`src/rtl/game_state_controller_if.sv`:
```
// Signal bundle between the game-logic top and the session sequencer.
// The controller attaches through the slave modport; the driving side uses master.
interface game_state_controller_if;
    logic       tick;
    logic       start_btn;
    logic       pacman_is_dead;
    logic       game_rst;
    logic       game_run;
    logic [2:0] lives;
    logic [2:0] state_out;
    logic       death_flash;
    logic       game_over;

    modport master (
        output tick, start_btn, pacman_is_dead,
        input  game_rst, game_run, lives, state_out, death_flash, game_over
    );

    modport slave (
        input  tick, start_btn, pacman_is_dead,
        output game_rst, game_run, lives, state_out, death_flash, game_over
    );
endinterface

```
`src/rtl/game_state_controller.sv`:
```
// Game session sequencer: IDLE -> READY -> PLAY -> DYING -> READY/GAME_OVER, timed in frame ticks.
// Optional pause (start button toggles PLAY/PAUSE) is enabled by defining GAME_PAUSE_EN.
module game_state_controller #(
    parameter int LIVES_INIT  = 3,
    parameter int READY_TICKS = 120,
    parameter int DEATH_TICKS = 90,
    parameter int FLASH_DIV   = 8
) (
    input  logic clk,
    input  logic rst,
    game_state_controller_if.slave bus
);
    localparam int MAX_TICKS = (READY_TICKS > DEATH_TICKS) ? READY_TICKS : DEATH_TICKS;
    localparam int CNT_W     = $clog2(MAX_TICKS + 1);

    typedef enum logic [2:0] {
        S_IDLE      = 3'd0,
        S_READY     = 3'd1,
        S_PLAY      = 3'd2,
        S_DYING     = 3'd3,
        S_GAME_OVER = 3'd4
`ifdef GAME_PAUSE_EN
        , S_PAUSE   = 3'd5
`endif
    } state_t;

    state_t             state, state_d;
    logic [CNT_W-1:0]   cnt, cnt_d;
    logic [2:0]         lives_r, lives_d;
    logic               flash_r, flash_d;
    logic               game_rst_r, game_run_r, game_over_r;
    logic               start_q, start_armed, start_pe;

    // The button must be seen low once after reset before an edge counts,
    // so a button held through reset release does not start a game.
    assign start_pe = bus.start_btn & ~start_q & start_armed;

    always_comb begin
        state_d = state;
        cnt_d   = cnt;
        lives_d = lives_r;
        flash_d = flash_r;
        case (state)
            S_IDLE, S_GAME_OVER: begin
                if (start_pe) begin
                    state_d = S_READY;
                    lives_d = 3'(LIVES_INIT);
                    cnt_d   = '0;
                end
            end
            S_READY: begin
                if (bus.tick) begin
                    if (cnt == CNT_W'(READY_TICKS - 1)) begin
                        state_d = S_PLAY;
                        cnt_d   = '0;
                    end else begin
                        cnt_d = cnt + CNT_W'(1);
                    end
                end
            end
            S_PLAY: begin
                if (bus.pacman_is_dead) begin
                    state_d = S_DYING;
                    lives_d = (lives_r == 3'd0) ? 3'd0 : lives_r - 3'd1;
                    cnt_d   = '0;
                    flash_d = 1'b0;
                end
`ifdef GAME_PAUSE_EN
                else if (start_pe) begin
                    state_d = S_PAUSE;
                end
`endif
            end
            S_DYING: begin
                if (bus.tick) begin
                    if (cnt == CNT_W'(DEATH_TICKS - 1)) begin
                        state_d = (lives_r == 3'd0) ? S_GAME_OVER : S_READY;
                        cnt_d   = '0;
                        flash_d = 1'b0;
                    end else begin
                        cnt_d = cnt + CNT_W'(1);
                        if ((32'(cnt) % FLASH_DIV) == FLASH_DIV - 1)
                            flash_d = ~flash_r;
                    end
                end
            end
`ifdef GAME_PAUSE_EN
            S_PAUSE: begin
                if (start_pe)
                    state_d = S_PLAY;
            end
`endif
            default: begin
                state_d = S_IDLE;
                cnt_d   = '0;
                flash_d = 1'b0;
            end
        endcase
    end

    // Outputs are decoded from the next state so they move on the same edge as the state.
    always_ff @(posedge clk or negedge rst) begin
        if (!rst) begin
            state       <= S_IDLE;
            cnt         <= '0;
            lives_r     <= 3'd0;
            flash_r     <= 1'b0;
            game_rst_r  <= 1'b1;
            game_run_r  <= 1'b0;
            game_over_r <= 1'b0;
            start_q     <= 1'b0;
            start_armed <= 1'b0;
        end else begin
            state       <= state_d;
            cnt         <= cnt_d;
            lives_r     <= lives_d;
            flash_r     <= flash_d;
            game_rst_r  <= (state_d == S_IDLE) || (state_d == S_READY);
            game_run_r  <= (state_d == S_PLAY);
            game_over_r <= (state_d == S_GAME_OVER);
            start_q     <= bus.start_btn;
            if (!bus.start_btn)
                start_armed <= 1'b1;
        end
    end

    assign bus.state_out   = state;
    assign bus.lives       = lives_r;
    assign bus.death_flash = flash_r;
    assign bus.game_rst    = game_rst_r;
    assign bus.game_run    = game_run_r;
    assign bus.game_over   = game_over_r;
endmodule

```
`src/flat_wrapper.sv`:
```
// flat-port wrapper written by rule: the top's interface ports become plain ports
module game_state_controller_flat 
#(
    parameter int LIVES_INIT  = 3,
    parameter int READY_TICKS = 120,
    parameter int DEATH_TICKS = 90,
    parameter int FLASH_DIV   = 8
)
  (clk, rst, bus_tick, bus_start_btn, bus_pacman_is_dead, bus_game_rst, bus_game_run, bus_lives, bus_state_out, bus_death_flash, bus_game_over);
  game_state_controller_if bus_i ();
  input  logic clk;
  input  logic rst;
  input wire logic [$bits(bus_i.tick)-1:0] bus_tick;
  input wire logic [$bits(bus_i.start_btn)-1:0] bus_start_btn;
  input wire logic [$bits(bus_i.pacman_is_dead)-1:0] bus_pacman_is_dead;
  output wire logic [$bits(bus_i.game_rst)-1:0] bus_game_rst;
  output wire logic [$bits(bus_i.game_run)-1:0] bus_game_run;
  output wire logic [$bits(bus_i.lives)-1:0] bus_lives;
  output wire logic [$bits(bus_i.state_out)-1:0] bus_state_out;
  output wire logic [$bits(bus_i.death_flash)-1:0] bus_death_flash;
  output wire logic [$bits(bus_i.game_over)-1:0] bus_game_over;
  assign bus_i.tick = bus_tick;
  assign bus_i.start_btn = bus_start_btn;
  assign bus_i.pacman_is_dead = bus_pacman_is_dead;
  assign bus_game_rst = bus_i.game_rst;
  assign bus_game_run = bus_i.game_run;
  assign bus_lives = bus_i.lives;
  assign bus_state_out = bus_i.state_out;
  assign bus_death_flash = bus_i.death_flash;
  assign bus_game_over = bus_i.game_over;
  game_state_controller #(.LIVES_INIT(LIVES_INIT), .READY_TICKS(READY_TICKS), .DEATH_TICKS(DEATH_TICKS), .FLASH_DIV(FLASH_DIV)) u_core (.clk(clk), .rst(rst), .bus(bus_i));
endmodule
```
`config.mk`:
```
export PLATFORM = asap7
export DESIGN_NAME = game_state_controller_flat
export DESIGN_NICKNAME = d
export VERILOG_FILES = /design/src/rtl/game_state_controller_if.sv /design/src/rtl/game_state_controller.sv /design/src/flat_wrapper.sv
export SDC_FILE = /design/constraint.sdc
export NUM_CORES = 1
export LEC_CHECK = 0
export BUFFER_PORTS_ARGS = -buffer_cell BUFx4_ASAP7_75t_R
export CAP_MARGIN = 10
export CORE_MARGIN = 1
export CORE_UTILIZATION = 35
export CORNER = TC
export DETAILED_ROUTE_END_ITERATION = 6
export HOLD_SLACK_MARGIN = 3.0
export PLACE_DENSITY = 0.53
export SETUP_SLACK_MARGIN = 30.0
export SYNTH_ARGS = -nofsm -noshare
export SYNTH_HDL_FRONTEND = slang
export SYNTH_SLANG_ARGS = --single-unit
```
`constraint.sdc`:
```
# times in ps, capacitances in fF
create_clock -name clk -period 250 [get_ports clk]
set_input_delay 12.5 -clock clk [delete_from_list [all_inputs] [get_ports clk]]
set_output_delay 12.5 -clock clk [all_outputs]
set_load 10 [all_outputs]
```
== Word level (Yosys, flattened, before mapping) ==
Index checks and enable logic that the tools add are counted.

* Flip-flop bits (word level): 19
* Input bits: 5
* Output and inout port bits: 10
* Logic and storage cells: 65

* Add/sub/neg operators: 2
* Equality and inequality tests: 15
* Multiplexer cells: 24
* Bitwise logic cells: 5
* Reduce and logical (&&, ||, !) cells: 10

{| class="wikitable"
|+ Operators by type and width
! cell !! number
|-
| 2-to-1 mux 7 bit || 6
|-
| 2-to-1 mux 3 bit || 10
|-
| one-hot mux 7 bit (4 select lines) || 1
|-
| == test 7 bit, second input constant || 2
|-
| one-hot mux 3 bit (4 select lines) || 1
|-
| == test 3 x 2 -> 1 bit, second input constant || 3
|-
| == test 3 bit, second input constant || 3
|-
| logical NOT 3 bit || 3
|-
| AND reduction 4 bit || 2
|-
| adder 7 x 1 -> 7 bit, second input constant || 1
|-
| == test 3 x 1 -> 1 bit, second input constant || 2
|-
| != test 2 bit, second input constant || 3
|-
| one-hot mux 3 bit (2 select lines) || 1
|-
| 2-to-1 mux 1 bit || 4
|-
| != test 3 x 1 -> 1 bit, second input constant || 1
|-
| NOT 1 bit || 3
|-
| one-hot mux 1 bit (3 select lines) || 1
|-
| AND reduction 3 bit || 1
|-
| OR reduction 3 bit || 1
|-
| subtractor 3 x 1 -> 3 bit, second input constant || 1
|-
| bitwise AND 1 bit || 2
|-
| != test 2 x 1 -> 1 bit, second input constant || 1
|-
| nonzero test 2 bit || 1
|-
| OR reduction 2 bit || 1
|-
| logical OR 1 bit || 1
|}

== Longest topological paths before layout ==
Gate-level depths: netlist of run 1.

* Depth in word-level cells: 7
* Depth in mapped cells: 7
* Mapped depth without buffers: 5

== Worst setup path after synthesis of run 1 ==
No wires, ideal clock.

* Path type: reg-to-reg
* From: register u_core.state[1], in the netlist u_core.bus.state_out[1]
* To: register u_core.cnt[1]
* Library setup time: 19.0 ps
* Data arrival time: 282.4 ps
* Required time: 231.0 ps
* Setup slack: -51.5 ps
* Cell stages (with the launch flop): 7
* Buffers on the path: 1
* Period minus slack after synthesis: 301.5 ps
* Path through: DFFASRHQNx1 > INVx1 > AND4x1 > OR3x1 > BUFx3 > OA21x2 > AO21x1

* Longest elaborated chain between the ends: 4
* Elaborated cells on any way between the ends: 12
* Those cells by class: 8 x eq/ne; 1 x mux; 3 x reduce/logical

{| class="wikitable"
|+ Ends and longest elaborated chain
! element !! RTL line !! source
|-
| start, declared || game_state_controller.sv:27 || <nowiki>state_t state, state_d;</nowiki>
|-
| start signal, assigned || game_state_controller.sv:114 || <nowiki>state <= state_d;</nowiki>
|-
| == test 3 bit or logical NOT 3 bit (tied branches) || game_state_controller.sv:43 || <nowiki>case (state)</nowiki>
|-
| OR reduction 2 bit || game_state_controller.sv:43 ||
|-
| != test 2 x 1 -> 1 bit (no source line) || -- ||
|-
| AND reduction 4 bit (no source line) || -- ||
|-
| end signal, assigned || game_state_controller.sv:115 || <nowiki>cnt <= cnt_d;</nowiki>
|-
| end, declared || game_state_controller.sv:28 || <nowiki>logic [CNT_W-1:0] cnt, cnt_d;</nowiki>
|}

Several ways; a longest one is shown, not always the timed one.
A chain may end at the register's enable or synchronous reset.

== Worst setup path in the final report of run 1 ==
* From: register u_core.cnt[0]
* To: register u_core.cnt[6]

* Longest elaborated chain between the ends: 4
* Elaborated cells on any way between the ends: 8
* Those cells by class: 1 x add/sub; 2 x eq/ne; 5 x mux

{| class="wikitable"
|+ Ends and longest elaborated chain
! element !! RTL line
|-
| adder 7 x 1 -> 7 bit (tied with other cells) || game_state_controller.sv:57, game_state_controller.sv:81
|-
| 2-to-1 mux 7 bit, on equally long branches || game_state_controller.sv:76, game_state_controller.sv:53
|-
| 2-to-1 mux 7 bit, on equally long branches || game_state_controller.sv:75, game_state_controller.sv:52
|-
| one-hot mux 7 bit (4 select lines) (*) || game_state_controller.sv:43
|}

Mark *: on every way between the ends. The rest lies on a longest branch, timed or not. The select of a mux whose other input is x is not followed.

==> results of run 1 <==
-- cells in the final DEF, fill, tap and decap left out, drive strengths merged --
cell type,count
AND2,6
AND3,9
AND4,5
AND5,1
AO21,10
AO22,1
AO221,1
AOI21,6
AOI211,2
AOI22,1
BUF,56
DFFASRHQN,18
INV,22
NAND2,8
NOR2,2
NOR3,2
OA21,6
OA211,4
OAI21,4
OAI22,1
OR2,1
OR3,6
OR4,2
OR5,1
TIEHI,18
-- state kept, by name (all words and copies together), names as in the netlist --
register and count:
u_core.cnt 7, u_core.start_armed 1, u_core.bus.lives 3, u_core.bus.game_run 1
u_core.start_q 1, u_core.bus.death_flash 1, u_core.bus.game_rst 1, u_core.bus.game_over 1
u_core.bus.state_out 2
-- kinds of logic (layout without fill, tap and decap cells) --
group / after synthesis / in the layout / share of synthesized area
buf+inv: 26 / 78 / 0.0804
other cells: 1 / 18 / 0.00268
flops: 18 / 18 / 0.418
compound gates: 36 / 36 / 0.247
simple gates: 43 / 43 / 0.252
-- metal layers --
metal,part of all wire,wire [µm],global-route usage,vias up
M1,-,-,-,548
M2,0.40,141,0.134,758
M3,0.50,177,0.119,56
M4,0.077,27,0.0165,11
M5,0.014,5,0.0112,0
M6,0,0,0,0
M7,0,0,0,-
-- timing repair --
item	CTS	global route
endpoints found under the hold margin	20	0
gates cloned	0	0
pin swaps	18	11
setup buffers	15	4
hold buffers	4	0
resized for setup	10	9
endpoints found under the setup margin	18	18
-- power by group --
part	leakage (nW)	switching, mW	internal, mW	total (mW)
clock network	0.205	0.0263	0.0126	0.0388
registers	3.14	0.0195	0.106	0.126
logic	20.6	0.163	0.170	0.333
-- cell type report --
cell class	instances	area [µm²]	area share
well taps	50	1.46	0.0589
repair buffers	53	5.48	0.222
clock buffers	3	0.219	0.00884
tie cells	18	0.787	0.0318
inverters	22	1.14	0.0460
multi-input cells	79	8.84	0.357
flip-flops and latches	18	6.82	0.276
-- worst max-delay path, cell delays in order (launching register included) --
cell	delay (ps)
DFFASRHQNx1	67
OR3x2	39
OR4x1	37
OR4x1	42
OR2x2	27
OA211x2	34
-- worst max-delay path by stage --
stage	end	slack [ps]	cells after the start	start
4_1_cts	u_core.cnt[6]$_DFFE_PN0P_	0.4	5	u_core.cnt[0]$_DFFE_PN0P_
3_5_place_dp	u_core.cnt[1]$_DFFE_PN0P_	-5	6	u_core.bus.state_out[1]$_DFF_PN0_
3_3_place_gp	u_core.cnt[6]$_DFFE_PN0P_	0.5	5	u_core.cnt[0]$_DFFE_PN0P_
6_report	u_core.cnt[6]$_DFFE_PN0P_	1	5	u_core.cnt[0]$_DFFE_PN0P_
5_1_grt	u_core.cnt[6]$_DFFE_PN0P_	-4	5	u_core.cnt[0]$_DFFE_PN0P_
2_1_floorplan	u_core.cnt[6]$_DFFE_PN0P_	-14	5	u_core.cnt[1]$_DFFE_PN0P_
-- per-stage QoR --
step / instances / worst slack (ps) / utilization / area, µm² / power (mW)
global route: 243 / -4.05 / 0.539 / 24.7 / 0.515
floorplan: 141 / -13.5 / - / 17.5 / 0.320
CTS: 239 / 0.380 / 0.523 / 24.0 / 0.477
finish: 243 / 1.37 / 0.539 / 24.7 / 0.498
detailed placement: 217 / -4.96 / 0.471 / 21.6 / 0.397
global placement: 217 / 0.512 / 0.471 / 21.6 / 0.396
==> qor.txt, run 1 <==
outcome: complete, no violations
routed via count: 1373
commonest cells in the netlist: INVx1 (20), DFFASRHQNx1 (18), AO21x1 (10)
wire length of the first global-routing pass: 581 µm
number of primary I/O pins: 15
number of levels in the clock H-tree: 1
number of max-capacitance violations reported: 0
Initial Utilization: 0.356
number of violations reported at the end of detailed-routing iteration 0: 22
latest clock arrival within the worst-skew pair: 45 ps
total of buffers placed on input and output ports: 14
die area: 78.0 µm²
WL final: 351 µm
worst setup path category: register to register
worst vdd ir: 3.67 mV
CTS sink cnt: 18
cell leakage power: 23.9 nW
reg-to-reg setup timing slack: 1 ps
measured slew at the worst slew-check pin: 84.7 ps
r2r startpoint: u_core.cnt[0]$_DFFE_PN0P_
proportion of synthesized chip area in sequential cells: 0.418
Post-synth ARST share: 1.00
largest cells by area after synthesis: DFFASRHQNx1 (42%), AO21x1 (5.4%), INVx1 (5.4%), AND3x1 (4.8%), AOI21x1 (4.3%)
distinct cell type count of the synthesized netlist: 29
worst slew slack as a fraction of its limit: 0.735
endpoint of the most critical register-to-register path: u_core.cnt[6]$_DFFE_PN0P_
TritonCTS Buffers: 3
number of detailed-route iterations in the first pass: 2
Fmax achieved: 4020 MHz
arrival time reported for the critical path endpoint: 291 ps
post-DR wirelength/cell: 1.44 µm
global placer's final weighted congestion: 0.497
crit-path max FO: 3
share of the synthesized area in the top cell type: 0.418
Final Max Tran Viols: 0
main flop type after synthesis: DFFASRHQNx1
unrepaired setup endpoints after global routing: true
layout overhead on the synthesized area: 51.5%
global routing usage summed across all routing layers: 0.0583
Synth Instances: 124
routed vias/inst: 5.65
flop and latch count out of synthesis: 18
Post-layout nets: 200
most area-hungry cell type in the Yosys netlist: DFFASRHQNx1
Filler cells: 247
clk_skew: 3.44 ps
maximum number of buffers from clock root to sink: 2
vias in the first global route: 1327
Residual DRC: 0
most common cell in the netlist: INVx1
min cycle time layout: 249 ps
clock tree from TritonCTS: done
remaining global-route overflow: 0
Post-Syn Area: 16.3 µm²
Setup TNS: 0 ps
floorplan die height: 8.83 µm
Worst setup EP type: register
type of the tightest min-delay check: input pin to async pin
root buffer cell: BUFx2
hold slack: 8.48 ps
number of hold violations in the final report: 0
clock slew seen by the registers of the worst setup and hold paths: 31 ps
antenna viol nets, final: 0
Worst Setup Start Kind: register
proportion of layout cells with a drive suffix above 1: 0.466
Final Setup Violations: 0
average cell area after synthesis: 0.132 µm²
number of synthesis warnings: 1
Ant. Diodes: 0
fraction of the cycle the final worst path needs: 0.995
Worst R2R Path Depth: 5
final HPWL from detailed placement: 261 µm
Std-Cell Rows: 25
pin count of the biggest net entering global routing: 19
Core Area: 45.9 µm²
die outline width: 8.83 µm
power density over the cells: 20100 nW/µm²
required time at the worst-slack endpoint: 292 ps
(Power assumes the default switching activity.)
==> inputs of run 2 (changes only) <==
--- a/config.mk
+++ b/config.mk
@@ -7,7 +7,7 @@
 export LEC_CHECK = 0
 export BUFFER_PORTS_ARGS = -buffer_cell BUFx4_ASAP7_75t_R
 export CAP_MARGIN = 10
-export CORE_MARGIN = 1
+export CORE_MARGIN = 1.2
 export CORE_UTILIZATION = 35
 export CORNER = TC
 export DETAILED_ROUTE_END_ITERATION = 6
==> run 2 against run 1 <==
- power grew 2.0%
- utilization grew 3.9 points
- maximum frequency grew 0.17%
- critical path type unchanged
- critical endpoint unchanged
==> qor.txt, run 2 (same netlist as run 1, synthesis figures left out) <==
outcome: complete, no violations
required time at the worst-slack endpoint: 296 ps
TritonCTS Buffers: 3
final HPWL from detailed placement: 257 µm
worst vdd ir: 3.85 mV
r2r startpoint: u_core.cnt[1]$_DFFE_PN0P_
Worst setup EP type: register
Buf+Inv Stages, Crit Path: 0
clock slew seen by the registers of the worst setup and hold paths: 33 ps
Core Area: 43.7 µm²
Final Setup Violations: 0
clock tree from TritonCTS: done
Ant. Diodes: 0
vias in the first global route: 1314
power density over the cells: 20100 nW/µm²
routed length on M4: 30 µm
Worst Setup Start Kind: register
layout overhead on the synthesized area: 54.7%
maximum number of buffers from clock root to sink: 2
global placer's final weighted congestion: 0.500
Power, Total: 0.508 mW
post-DR wirelength/cell: 1.53 µm
CTS sink cnt: 18
crit-path max FO: 3
Max stage delay on crit path: 67 ps
number of hold violations in the final report: 0
WL final: 371 µm
Initial Utilization: 0.373
leading cell type in the layout, fill and taps excluded: BUFx3
Residual DRC: 0
worst setup path category: register to register
remaining global-route overflow: 0
die area: 85.2 µm²
root buffer cell: BUFx2
number of primary I/O pins: 15
standard cell with the maximum stage delay on the critical path: DFFASRHQNx1
Fmax achieved: 4030 MHz
placement-stage cell area: 21.4 µm²
hold slack: 6.36 ps
antenna viol nets, final: 0
Worst R2R Path Depth: 5
routed vias/inst: 5.81
global routing usage summed across all routing layers: 0.0549
die outline width: 9.23 µm
worst slew slack as a fraction of its limit: 0.751
total of buffers placed on input and output ports: 14
wire length of the first global-routing pass: 609 µm
number of levels in the clock H-tree: 1
clk_skew: 3.43 ps
arrival time reported for the critical path endpoint: 294 ps
leading cell types in the layout, fill and taps excluded: BUFx3 (27), INVx1 (18), DFFASRHQNx1 (18), TIEHIx1 (18), BUFx4 (10)
worst setup path start: u_core.cnt[1]$_DFFE_PN0P_
Final Max Tran Viols: 0
latest clock arrival within the worst-skew pair: 46 ps
Post-layout nets: 201
Top Family by Delay on Critical Path: simple AND/OR/NAND/NOR gates
min cycle time layout: 248 ps
cell leakage power: 26.0 nW
type of the tightest min-delay check: input pin to async pin
number of max-capacitance violations reported: 0
worst-path cell chain: OR3x2, OR4x1, OR4x1, OR2x2, OA211x2
proportion of layout cells with a drive suffix above 1: 0.482
pin count of the biggest net entering global routing: 19
unrepaired setup endpoints after global routing: true
fraction of the cycle the final worst path needs: 0.993
reg-to-reg setup timing slack: 2 ps
Std-Cell Rows: 24
final std cell area, no fill: 25.3 µm²
endpoint of the most critical register-to-register path: u_core.cnt[6]$_DFFE_PN0P_
routed length on M2: 157 µm
routed via count: 1411
number of detailed-route iterations in the first pass: 2
M3 wire len: 175 µm
Largest register FFs: 7
floorplan die height: 9.23 µm
register ranked first by flip-flop count: u_core.cnt
measured slew at the worst slew-check pin: 79.6 ps
number of violations reported at the end of detailed-routing iteration 0: 10
Most common cell on crit path: OR4x1
==> run 2: worst max path at each step <==
stage	cells past startpoint	end
after global routing	5	u_core.cnt[6]$_DFFE_PN0P_
after CTS	5	u_core.cnt[6]$_DFFE_PN0P_
after floorplan	5	u_core.cnt[6]$_DFFE_PN0P_
after global placement	6	u_core.cnt[1]$_DFFE_PN0P_
final	5	u_core.cnt[6]$_DFFE_PN0P_
after detailed placement	6	u_core.cnt[1]$_DFFE_PN0P_
==> run 2: power by group <==
| group | switching (mW) | leakage, nW | total [mW] | internal (mW) |
|---|---|---|---|---|
| clock network | 0.0279 | 0.443 | 0.0537 | 0.0258 |
| registers | 0.0201 | 3.14 | 0.127 | 0.106 |
| logic | 0.163 | 22.4 | 0.328 | 0.165 |
==> run 2: worst reg2reg max path, stage by stage (launching register included) <==
cell and delay [ps]:
DFFASRHQNx1 67, OR3x2 41, OR4x1 34, OR4x1 44, OR2x2 27, OA211x2 34
==> run 2: through the flow <==
step,TNS (ps),utilization,cells,setup slack [ps]
after CTS,0,0.539,236,1.50
after detailed placement,-4.88,0.488,214,-3.26
after floorplan,-54.5,-,141,-13.5
after global routing,-6.28,0.578,243,-3.58
final,0,0.578,243,1.80
after global placement,-0.797,0.488,214,-0.797
==> run 2: area by class of cell <==
type	count	area (µm²)
clock buffer	4	0.394
inverter	22	1.14
tap	48	1.40
multi-input combinational	80	8.91
timing repair buffer	53	5.82
tie	18	0.787
sequential	18	6.82
fill	243	18.5
==> run 2: timing repair <==
| action | CTS | global route |
|---|---|---|
| endpoints found under the hold margin | 20 | 0 |
| cloned | 2 | 0 |
| resized for setup | 10 | 21 |
| hold buffers | 4 | 0 |
| setup endpoints to repair | 18 | 20 |
| setup buffers | 12 | 7 |
| pin swaps | 13 | 16 |
==> run 2: routing by layer <==
layer / global-route usage / share of wire / up-vias
M7: 0 / 0 / -
M6: 0 / 0 / 0
M5: 0.0152 / 0.019 / 0
M4: 0.0123 / 0.081 / 11
M3: 0.102 / 0.47 / 67
M2: 0.137 / 0.42 / 780
M1: - / - / 553
